[src/rtl/sd_tagdemux_pkg.sv]
// rtl/sd_tagdemux_pkg.sv - shared constants and helpers for the tag demux
// Counter width applies when SD_TAGDEMUX_COUNT_EN is defined.
package sd_tagdemux_pkg;

  localparam int CNT_W = 16;
  // Widest data word the helpers below accept.
  localparam int MAX_W = 256;

  function automatic int unsigned tag_of(input logic [MAX_W-1:0] data,
                                         input int width,
                                         input int tag_sz);
    logic [MAX_W-1:0] sh;
    sh = data >> (width - tag_sz);
    return 32'(sh) & ((32'd1 << tag_sz) - 32'd1);
  endfunction

  // All ones when passing data through; otherwise clears the tag field.
  function automatic logic [MAX_W-1:0] strip_mask(input int width,
                                                  input int tag_sz,
                                                  input int strip);
    logic [MAX_W-1:0] m;
    m = '1;
    if (strip != 0) m = (MAX_W'(1) << (width - tag_sz)) - MAX_W'(1);
    return m;
  endfunction

endpackage

[src/rtl/sd_tagdemux_slot.sv]
// rtl/sd_tagdemux_slot.sv - one-word holding register for a single output port
// A load always wins over a drain, so a simultaneous drain and fill keeps the slot full.
module sd_tagdemux_slot #(
  parameter int width = 8
) (
  input  logic             clk,
  input  logic             reset,
  input  logic             load,
  input  logic [width-1:0] data,
  input  logic             p_drdy,
  output logic             p_srdy,
  output logic [width-1:0] p_data,
  output logic             ready
);

  logic full;

  always_ff @(posedge clk) begin
    if (reset) begin
      full   <= 1'b0;
      p_data <= '0;
    end else if (load) begin
      full   <= 1'b1;
      p_data <= data;
    end else if (p_drdy) begin
      full   <= 1'b0;
    end
  end

  assign p_srdy = full;
  assign ready  = ~full | p_drdy;

endmodule

[src/rtl/sd_tagdemux.sv]
// rtl/sd_tagdemux.sv - tag-steered one-to-many srdy/drdy demux with per-port holding slots
// Optional per-port and drop counters: SD_TAGDEMUX_COUNT_EN
module sd_tagdemux
  import sd_tagdemux_pkg::*;
#(
  parameter int width   = 8,
  parameter int outputs = 4,
  parameter int tag_sz  = 2,
  parameter int strip   = 0
) (
  input  logic                     clk,
  input  logic                     reset,
  input  logic                     c_srdy,
  output logic                     c_drdy,
  input  logic [width-1:0]         c_data,
  output logic                     c_err,
  output logic [outputs-1:0]       p_srdy,
  input  logic [outputs-1:0]       p_drdy,
  output logic [outputs*width-1:0] p_data
`ifdef SD_TAGDEMUX_COUNT_EN
  ,
  output logic [outputs*CNT_W-1:0] cnt_out,
  output logic [CNT_W-1:0]         cnt_drop
`endif
);

  localparam logic [MAX_W-1:0] STRIP_M = strip_mask(width, tag_sz, strip);

  int unsigned        tag;
  logic               tag_ok;
  logic               tgt_ready;
  logic               drop;
  logic [width-1:0]   word;
  logic [outputs-1:0] load;
  logic [outputs-1:0] ready;

  assign tag    = tag_of(MAX_W'(c_data), width, tag_sz);
  assign tag_ok = tag < unsigned'(outputs);
  assign word   = c_data & STRIP_M[width-1:0];

  // Only the addressed slot's ready is consulted; decode is gated by c_srdy.
  always_comb begin
    tgt_ready = 1'b0;
    load      = '0;
    for (int k = 0; k < outputs; k++) begin
      if (c_srdy && tag == unsigned'(k)) begin
        tgt_ready = ready[k];
        load[k]   = ~reset & ready[k];
      end
    end
  end

  assign c_drdy = ~reset & c_srdy & (tgt_ready | ~tag_ok);
  assign drop   = c_drdy & ~tag_ok;

  always_ff @(posedge clk) begin
    if (reset) c_err <= 1'b0;
    else       c_err <= drop;
  end

  for (genvar k = 0; k < outputs; k++) begin : g_slot
    sd_tagdemux_slot #(.width(width)) u_slot (
      .clk    (clk),
      .reset  (reset),
      .load   (load[k]),
      .data   (word),
      .p_drdy (p_drdy[k]),
      .p_srdy (p_srdy[k]),
      .p_data (p_data[k*width +: width]),
      .ready  (ready[k])
    );
  end

`ifdef SD_TAGDEMUX_COUNT_EN
  for (genvar k = 0; k < outputs; k++) begin : g_cnt
    logic [CNT_W-1:0] cnt;

    always_ff @(posedge clk) begin
      if (reset)                      cnt <= '0;
      else if (p_srdy[k] & p_drdy[k]) cnt <= cnt + CNT_W'(1);
    end

    assign cnt_out[k*CNT_W +: CNT_W] = cnt;
  end

  always_ff @(posedge clk) begin
    if (reset)     cnt_drop <= '0;
    else if (drop) cnt_drop <= cnt_drop + CNT_W'(1);
  end
`endif

endmodule
[config.mk]
export PLATFORM = asap7
export DESIGN_NAME = sd_tagdemux
export DESIGN_NICKNAME = d
export VERILOG_FILES = /design/src/rtl/sd_tagdemux_pkg.sv /design/src/rtl/sd_tagdemux_slot.sv /design/src/rtl/sd_tagdemux.sv
export SDC_FILE = /design/constraint.sdc
export NUM_CORES = 1
export LEC_CHECK = 0
export BUFFER_PORTS_ARGS = -buffer_cell BUFx2_ASAP7_75t_R
export CAP_MARGIN = 20
export CORE_ASPECT_RATIO = 0.5
export CORE_MARGIN = 1.5
export CORE_UTILIZATION = 51
export CORNER = TC
export CTS_CLUSTER_DIAMETER = 5
export CTS_CLUSTER_SIZE = 30
export DETAILED_ROUTE_END_ITERATION = 12
export PLACE_DENSITY = 0.8
export SETUP_SLACK_MARGIN = 2.0
export SLEW_MARGIN = 20
export SYNTH_ARGS = -nofsm -noshare
export SYNTH_HDL_FRONTEND = slang
export SYNTH_SLANG_ARGS = --single-unit
[constraint.sdc]
# times in ps, capacitances in fF
create_clock -name clk -period 267 [get_ports clk]
set_input_delay 13.35 -clock clk [delete_from_list [all_inputs] [get_ports clk]]
set_output_delay 13.35 -clock clk [all_outputs]
set_load 5 [all_outputs]
; ---- Yosys cells after proc, flatten, opt, wreduce, memory -nomap -nowiden
; Index checks and enable logic that the tools add are counted.
[totals]
output_inout_bits = 38
regBits = 37
in_bits = 15
[op_classes]
n_lt_le_gt_ge = 1
eq_ne = 3
n_bitwise = 18
muxes = 16
n_reduce_logical = 9
[op_table]
columns = operator, n
row1 = logical NOT 32 bit, 1
row2 = 2-to-1 mux 1 bit, 16
row3 = nonzero test 2 bit, 4
row4 = AND 1 bit, 7
row5 = NOT 1 bit, 6
row6 = OR 1 bit, 5
row7 = equality test 2 bit (second input constant), 2
row8 = logical AND 1 bit, 4
row9 = < comparator 2 x 3 -> 1 bit (second input constant), 1
row10 = equality test 2 x 1 -> 1 bit (second input constant), 1

; ---- Longest topological paths before layout
; Gate-level depths: netlist of the first run.
[logic_depth]
word_depth = 9
mapped_depth = 6
mapped_depth_nobuf = 4

; ---- By module
; A second synthesis of the first run with hierarchy kept.
[hier_totals]
hier_cells = 208
area_unflattened_um2 = 24.990
[modules_own_cells]
columns = module, seq_area_each_um2, cells_per_inst, area_per_inst_um2, instances
row1 = sd_tagdemux_slot, 2.624, 48, 5.919, 4
row2 = sd_tagdemux, 0.000, 16, 1.312, 1

; ---- Worst setup path before layout of the first run
; OpenSTA, ideal clock, no wires.
[synth_path]
kind = reg-to-output
startpoint = reg g_slot[3].u_slot.full
endpoint = out c_drdy
required_time_ps = 253.6
n_path_buf = 1
setup_slack_ps = 50.1
arrival_time_ps = 203.5
stages_incl_launch_ff = 6
cell_sequence = DFFHQNx1 > NOR2x1 > OR4x1 > BUFx3 > OA211x2 > NOR3x1
[synth_between]
elab_chain_cells = 5
[synth_rtl]
columns = item, line_no
row1 = from (decl), sd_tagdemux_slot.sv:16  ; logic full;
row2 = from (signal assigned), sd_tagdemux_slot.sv:20  ; full <= 1'b0;
row3 = from (signal assigned), sd_tagdemux_slot.sv:23  ; full <= 1'b1;
row4 = from (signal assigned), sd_tagdemux_slot.sv:26  ; full <= 1'b0;
row5 = NOT 1 bit, sd_tagdemux_slot.sv:31  ; assign ready = ~full | p_drdy;
row6 = OR 1 bit, sd_tagdemux_slot.sv:31
row7 = 2-to-1 mux 1 bit, sd_tagdemux.sv:46  ; if (c_srdy && tag == unsigned'(k)) begin
row8 = OR 1 bit, sd_tagdemux.sv:53  ; assign c_drdy = ~reset & c_srdy & (tgt_ready | ~tag_ok);
row9 = AND 1 bit, sd_tagdemux.sv:53
row10 = to (decl), sd_tagdemux.sv:14  ; output logic c_drdy,
; No other way between the ends.

; ---- Worst setup path in the final report of the first run
[layout_path]
startpoint = reg g_slot[2].u_slot.full
endpoint = out c_drdy
[layout_between]
elab_chain_cells = 6
[layout_rtl]
columns = item, line_no
row1 = from (decl), sd_tagdemux_slot.sv:16
row2 = from (signal assigned), sd_tagdemux_slot.sv:20
row3 = from (signal assigned), sd_tagdemux_slot.sv:23
row4 = from (signal assigned), sd_tagdemux_slot.sv:26
row5 = NOT 1 bit, sd_tagdemux_slot.sv:31
row6 = OR 1 bit, sd_tagdemux_slot.sv:31
row7 = 2-to-1 mux 1 bit (2 in a row), sd_tagdemux.sv:46
row8 = OR 1 bit, sd_tagdemux.sv:53
row9 = AND 1 bit, sd_tagdemux.sv:53
; No other way between the ends.

==> results of run 1 <==
## final cells by class
type                            instances  area (sq um)  share of cell area, %
Clock buffer                            7         0.598                   2.15
Inverter                               40          1.76                   6.34
Sequential cell                        36          10.5                   37.7
Timing Repair Buffer                   82          6.21                   22.3
Tap cell                               32         0.933                   3.35
Multi-Input combinational cell         75          7.80                   28.0
Tie cell                                1        0.0437                  0.157
## repair_timing
item                       4_1_cts  5_1_grt
hold buffers                    16        4
setup buffers                    4        2
hold endpoints to repair        28        7
setup endpoints to repair        1        1
gates resized for setup          1        0
pin swaps                        4        4
## Yosys cell counts
| cell | number |
|---|---|
| AND3x1 | 6 |
| AOI21x1 | 3 |
| BUFx12f | 2 |
| BUFx2 | 6 |
| BUFx3 | 3 |
| BUFx6f | 5 |
| DFFHQNx1 | 36 |
| INVx1 | 39 |
| INVx2 | 1 |
| NAND2x1 | 14 |
| NOR2x1 | 3 |
| NOR3x1 | 1 |
| OA211x2 | 13 |
| OA21x2 | 15 |
| OAI21x1 | 14 |
| OR3x1 | 2 |
| OR4x1 | 3 |
| OR5x1 | 1 |
| TIELOx1 | 1 |
## logic make-up after synthesis
kind of cell | after synthesis
flops | 36
other cells | 1
simple gates | 30
buf+inv | 56
compound gates | 45
## power breakdown
| group | internal, mW | switching (mW) | total [mW] |
|---|---|---|---|
| Clock | 0.0327 | 0.0500 | 0.0827 |
| Combinational | 0.0269 | 0.0350 | 0.0619 |
| Sequential | 0.169 | 0.00569 | 0.174 |
## worst reg2reg max path, stage delays in order (launching register included)
cell,delay [ps]
DFFHQNx1,61
NOR2x1,19
OR4x1,41
BUFx3,20
BUFx3,17
BUFx3,30
NAND2x1,18
OA211x2,28
## how the worst max path moves through the flow
stage	startpoint	endpoint	slack [ps]	depth (start not counted)
floorplan	g_slot[3].u_slot.p_srdy	c_drdy	50	5
global placement	reset	g_slot[2].u_slot.p_data[3]	47	4
detailed placement	g_slot[0].u_slot.p_srdy	g_slot[0].u_slot.p_data[3]	46	5
CTS	g_slot[2].u_slot.p_srdy	c_drdy	4	5
global route	g_slot[3].u_slot.p_srdy	c_drdy	-5	5
finish	g_slot[2].u_slot.p_srdy	c_drdy	4	5
## sequential cells by signal, indices dropped and copies added (netlist names)
name and cells:
g_slot.u_slot.p_srdy 4, g_slot.u_slot.p_data 32
## stage by stage
step	std cells	setup WS, ps	power, mW
after floorplan	168	50.1	0.224
after global routing	273	-4.86	0.328
after detailed placement	240	45.6	0.237
after global placement	240	46.9	0.237
after CTS	267	3.53	0.319
final	273	3.88	0.319
## per-layer routing
metal  routed length [microns]  vias up  share of wire [%]  global-route usage [%]
M1                           -      666                  -                       -
M2                         168      809                 38                    11.6
M3                         201       95                 46                    11.4
M4                          40       41                9.1                    2.42
M5                          31        0                7.0                    3.34
M6                           0        0                  0                       0
M7                           0        -                  0                       0
==> impl_metrics.py, run 1 <==
metrics = {
    "run_status": {
        "status": "finished, final reports clean",
    },
    "clock_network": {
        "worstSkewPairLatency_ps": 52,
        "cts_tree": "built",
        "numCtsBuffers": 5,
        "cts.path.max_buffers": 2,
        "cts.sinks": 36,
        "root_buffer": "BUFx2",
        "cts.clk_slew.worst_paths_ps": 32,
        "htree_levels": 2,
    },
    "drt": {
        "vias": 1611,
        "wl_microns": 441,
        "dr.pass1.iters": 2,
        "first_iter_violations": 15,
        "drt.antenna.violating_nets": 0,
        "drc": 0,
        "wire_per_inst_microns": 1.62,
        "via_per_inst": 5.90,
    },
    "layout": {
        "final_cell_mix": "BUFx2, INVx1, DFFHQNx1, OA21x2",
        "layout_commonest_cell": "BUFx2",
        "fin_area_sq_um": 27.8,
        "drive_gt1_share_pct": 49.0,
        "nets": 256,
        "diodes": 0,
        "final_util_pct": 69.4,
        "nFillCells": 217,
        "area_delta_synth_final_pct": 26.2,
    },
    "logic_synthesis": {
        "synth_compound_area_share_pct": 22.8,
        "avgSynthCellArea_sq_um": 0.131,
        "synth_fa_ha_area_share_pct": 0,
        "post_synth_num_cell_types": 19,
        "synth_top_area_share_pct": 47.6,
        "synth_comb_area_leader": "compound AO/OA/AOI/OAI gates",
        "synth_top_area_cell": "DFFHQNx1",
        "synth-seq-cells": 36,
        "syn_inst": 168,
        "synth-simple-area-share_pct": 12.6,
        "synth-xor-area-share_pct": 0,
        "yosysWarnings": 1,
        "synth_nets": 183,
        "yosys-top-cells-area": "DFFHQNx1, INVx1, OAI21x1, OA21x2, OA211x2",
        "ys_seq_area_share_pct": 47.6,
        "syn_area_sq_um": 22.1,
    },
    "timing": {
        "fmax_mhz": 3800,
        "tns_ps": 0,
        "final.setup_skew_ps": 4.75,
        "slew_headroom_pct": 64.3,
        "holdWs_ps": 3.39,
        "setup_viol": 0,
        "drv_slew": 0,
        "rsz0062_at_grt": "yes",
        "period_needed_ps": 263,
        "fin_crit_sh_pct": 98.5,
        "worst_pin_slew_ps": 114,
        "hold_violations": 0,
    },
    "floorplanning": {
        "fp.dieArea_sq_um": 94.1,
        "core-area_sq_um": 40.1,
        "io_pins": 53,
        "die_h_microns": 7.65,
        "dieWidth_microns": 12.3,
        "start_util_pct": 55.0,
        "rows": 16,
    },
    "setup_path": {
        "r2r_end": "g_slot[3].u_slot.p_data[5]",
        "cp-start-kind": "flip-flop",
        "cp_data_required_time_ps": 254,
        "slowest_delay_ps": 62,
        "r2r-start": "g_slot[3].u_slot.p_srdy",
        "path_max_fanout": 2,
        "end_kind": "primary output",
        "rrSetupSlack_ps": 20,
        "worst-path-buf-inv": 1,
        "critPathSlowestCell": "DFFHQNx1",
        "critical-path-top-delay-family": "simple AND/OR/NAND/NOR gates",
        "worstPathCellList": "NOR2x1, OR4x1, OA211x2, NOR3x1, BUFx3",
        "crit_type": "reg2out",
        "rr_worst_depth": 7,
        "crit_arrival_ps": 250,
    },
    "worst_hold_path": {
        "holdCritStartpoint": "c_data[4]",
        "min_delay_path_depth": 3,
        "hold_class": "in2reg",
        "hold_end": "g_slot[0].u_slot.p_data[4]",
    },
    "place": {
        "dp_hpwl_microns": 324,
        "port_buffers": 51,
        "gp_congestion": 0.507,
        "dpl_cell_area_sq_um": 25.3,
    },
    "global_routing": {
        "grt_usage_pct": 5.86,
        "grt_pass1_wl_microns": 702,
        "gr-total-overflow": 0,
        "grt_max_degree": 19,
        "first_global_vias": 1584,
    },
    "pwr": {
        "p_leak_nw": 26.8,
        "vdd_drop_max_uv": 3000,
        "p_per_area_nw_per_um2": 11500,
    },
    "job": {
        "drv_cap": 0,
    },
}
Note: power is estimated with default switching activity, not from simulation.
==> run 2, diff against run 1 <==
CELL_PAD_IN_SITES_DETAIL_PLACEMENT = 0   (was unset)
CELL_PAD_IN_SITES_GLOBAL_PLACEMENT = 1   (was unset)
CORE_MARGIN = unset   (was 1.5)
CORE_UTILIZATION = 39   (was 51)
PLACE_DENSITY = 0.79   (was 0.8)
==> impl_metrics.py, run 2 (same netlist as run 1, synthesis figures left out) <==
metrics = {
    "run_status": {
        "status": "finished, final reports clean",
    },
    "timing": {
        "fin_crit_sh_pct": 97.7,
        "period_needed_ps": 261,
        "worst_pin_slew_ps": 107,
        "fmax_mhz": 3830,
        "rsz0062_at_grt": "yes",
        "hold_violations": 0,
        "holdWs_ps": 3.22,
        "drv_slew": 0,
        "setup_viol": 0,
        "final.setup_skew_ps": 3.65,
        "slew_headroom_pct": 66.7,
    },
    "layout": {
        "multi_input_area_sq_um": 7.80,
        "nets": 245,
        "largest-register": "g_slot.u_slot.p_data",
        "layout_commonest_cell": "BUFx2",
        "nFillCells": 287,
        "final_cell_mix": "BUFx2, INVx1, DFFHQNx1, OA21x2",
        "diodes": 0,
        "largest_reg_flops": 32,
        "area_delta_synth_final_pct": 23.0,
        "drive_gt1_share_pct": 46.5,
        "regArea_sq_um": 10.5,
    },
    "worst_hold_path": {
        "hold_end": "g_slot[0].u_slot.p_data[1]",
        "min_delay_path_depth": 3,
        "holdCritStartpoint": "c_data[1]",
        "hold_class": "in2reg",
    },
    "floorplanning": {
        "start_util_pct": 40.6,
        "fp.dieArea_sq_um": 92.5,
        "rows": 19,
        "core-area_sq_um": 54.3,
        "dieWidth_microns": 12.6,
        "die_h_microns": 7.32,
        "io_pins": 53,
    },
    "clock_network": {
        "root_buffer": "BUFx2",
        "cts.path.max_buffers": 2,
        "htree_levels": 2,
        "numCtsBuffers": 5,
        "worstSkewPairLatency_ps": 50,
        "cts.clk_slew.worst_paths_ps": 31,
        "post-cts-setup-buffers": 0,
        "cts_tree": "built",
        "cts.sinks": 36,
    },
    "drt": {
        "wl_microns": 402,
        "vias": 1540,
        "drt.antenna.violating_nets": 0,
        "via_per_inst": 5.75,
        "first_iter_violations": 77,
        "dr.pass1.iters": 2,
        "drc": 0,
        "wire_per_inst_microns": 1.50,
    },
    "setup_path": {
        "rrSetupSlack_ps": 46,
        "rr_worst_depth": 5,
        "cp_data_required_time_ps": 254,
        "crit_type": "reg2out",
        "crit_arrival_ps": 247,
        "r2r_end": "g_slot[0].u_slot.p_data[5]",
        "critPathSlowestCell": "DFFHQNx1",
        "slowest_delay_ps": 62,
        "r2r-start": "g_slot[0].u_slot.p_srdy",
        "critical-path-top-delay-family": "simple AND/OR/NAND/NOR gates",
        "worst-path-buf-inv": 1,
        "worstPathCellList": "NOR2x1, OR4x1, OA211x2, NOR3x1, BUFx3",
        "cp-start-kind": "flip-flop",
        "end_kind": "primary output",
        "path_max_fanout": 2,
    },
    "global_routing": {
        "first_global_vias": 1521,
        "grt_usage_pct": 5.64,
        "grt_pass1_wl_microns": 658,
        "gr-total-overflow": 0,
        "grt_max_degree": 19,
    },
    "pwr": {
        "p_per_area_nw_per_um2": 11600,
        "power_frac_seq_pct": 55.3,
        "combPwrFrac_pct": 18.7,
        "p_int_uw": 227,
        "vdd_drop_max_uv": 4060,
        "p_leak_nw": 25.3,
        "switching_share_pct": 28.2,
        "power_frac_clock_pct": 26.0,
        "switchingPower_uw": 89.1,
        "p_total_uw": 316,
    },
    "place": {
        "port_buffers": 51,
        "gp_congestion": 0.496,
        "dp_hpwl_microns": 302,
    },
    "job": {
        "drv_cap": 0,
    },
}
run 2: cell count changes in the layout (fill, tap and decap cells not counted), sizes merged:
cell / previous run / this run
BUF: 89 / 78
run 2: cell type report:
| cell class | instances | area share, % |
|---|---|---|
| Clock buffer | 7 | 2.20 |
| Inverter | 40 | 6.50 |
| Multi-Input combinational cell | 75 | 28.7 |
| Sequential cell | 36 | 38.7 |
| Tap cell | 38 | 4.08 |
| Tie cell | 1 | 0.161 |
| Timing Repair Buffer | 71 | 19.6 |
run 2: per-stage QoR:
stage / setup TNS, ps / instances / cell area, sq um / utilization, % / worst slack [ps]
after CTS: 0 / 267 / 27.1 / 49.8 / 2.43
final: 0 / 268 / 27.1 / 50.0 / 6.18
after detailed placement: 0 / 246 / 25.4 / 46.8 / 48.0
after global routing: -5.88 / 268 / 27.1 / 50.0 / -5.88
after floorplan: 0 / 168 / 22.1 / - / 50.1
after global placement: 0 / 246 / 25.4 / 46.8 / 50.9
run 2: repair_timing:
action,4_1_cts,5_1_grt
endpoints found under the hold margin,28,2
hold buffers,14,1
pin swaps,4,0
setup endpoints to repair,1,1
resized for setup,1,0
run 2: power groups by stage:
stage          clock network [mW]  registers [mW]  logic (mW)
3_3_place_gp                    0           0.181      0.0556
3_5_place_dp                    0           0.181      0.0559
6_report                   0.0821           0.174      0.0591
4_1_cts                    0.0842           0.174      0.0594
5_1_grt                    0.0885           0.175      0.0619
2_1_floorplan                   0           0.181      0.0429
run 2: layer usage:
layer	track usage (%)	vias to the layer above	wire length, microns
M1	-	644	-
M2	12.4	775	172
M3	9.76	77	164
M4	2.31	44	27
M5	3.45	0	39
M6	0	0	0
M7	0	-	0
run 2: worst max-delay path by stage:
stage               slack, ps                    endpoint                    start  cells past startpoint
floorplan                  50                      c_drdy  g_slot[3].u_slot.p_srdy                      5
global placement           51  g_slot[0].u_slot.p_data[1]  g_slot[0].u_slot.p_srdy                      5
detailed placement         48  g_slot[0].u_slot.p_data[3]  g_slot[0].u_slot.p_srdy                      5
CTS                         2                      c_drdy  g_slot[2].u_slot.p_srdy                      5
global route               -6                      c_drdy  g_slot[2].u_slot.p_srdy                      5
finish                      6                      c_drdy  g_slot[2].u_slot.p_srdy                      5
run 2: worst min-delay path, cell delays in order:
cell,delay [ps]
BUFx2,15
BUFx2,21
OA21x2,24
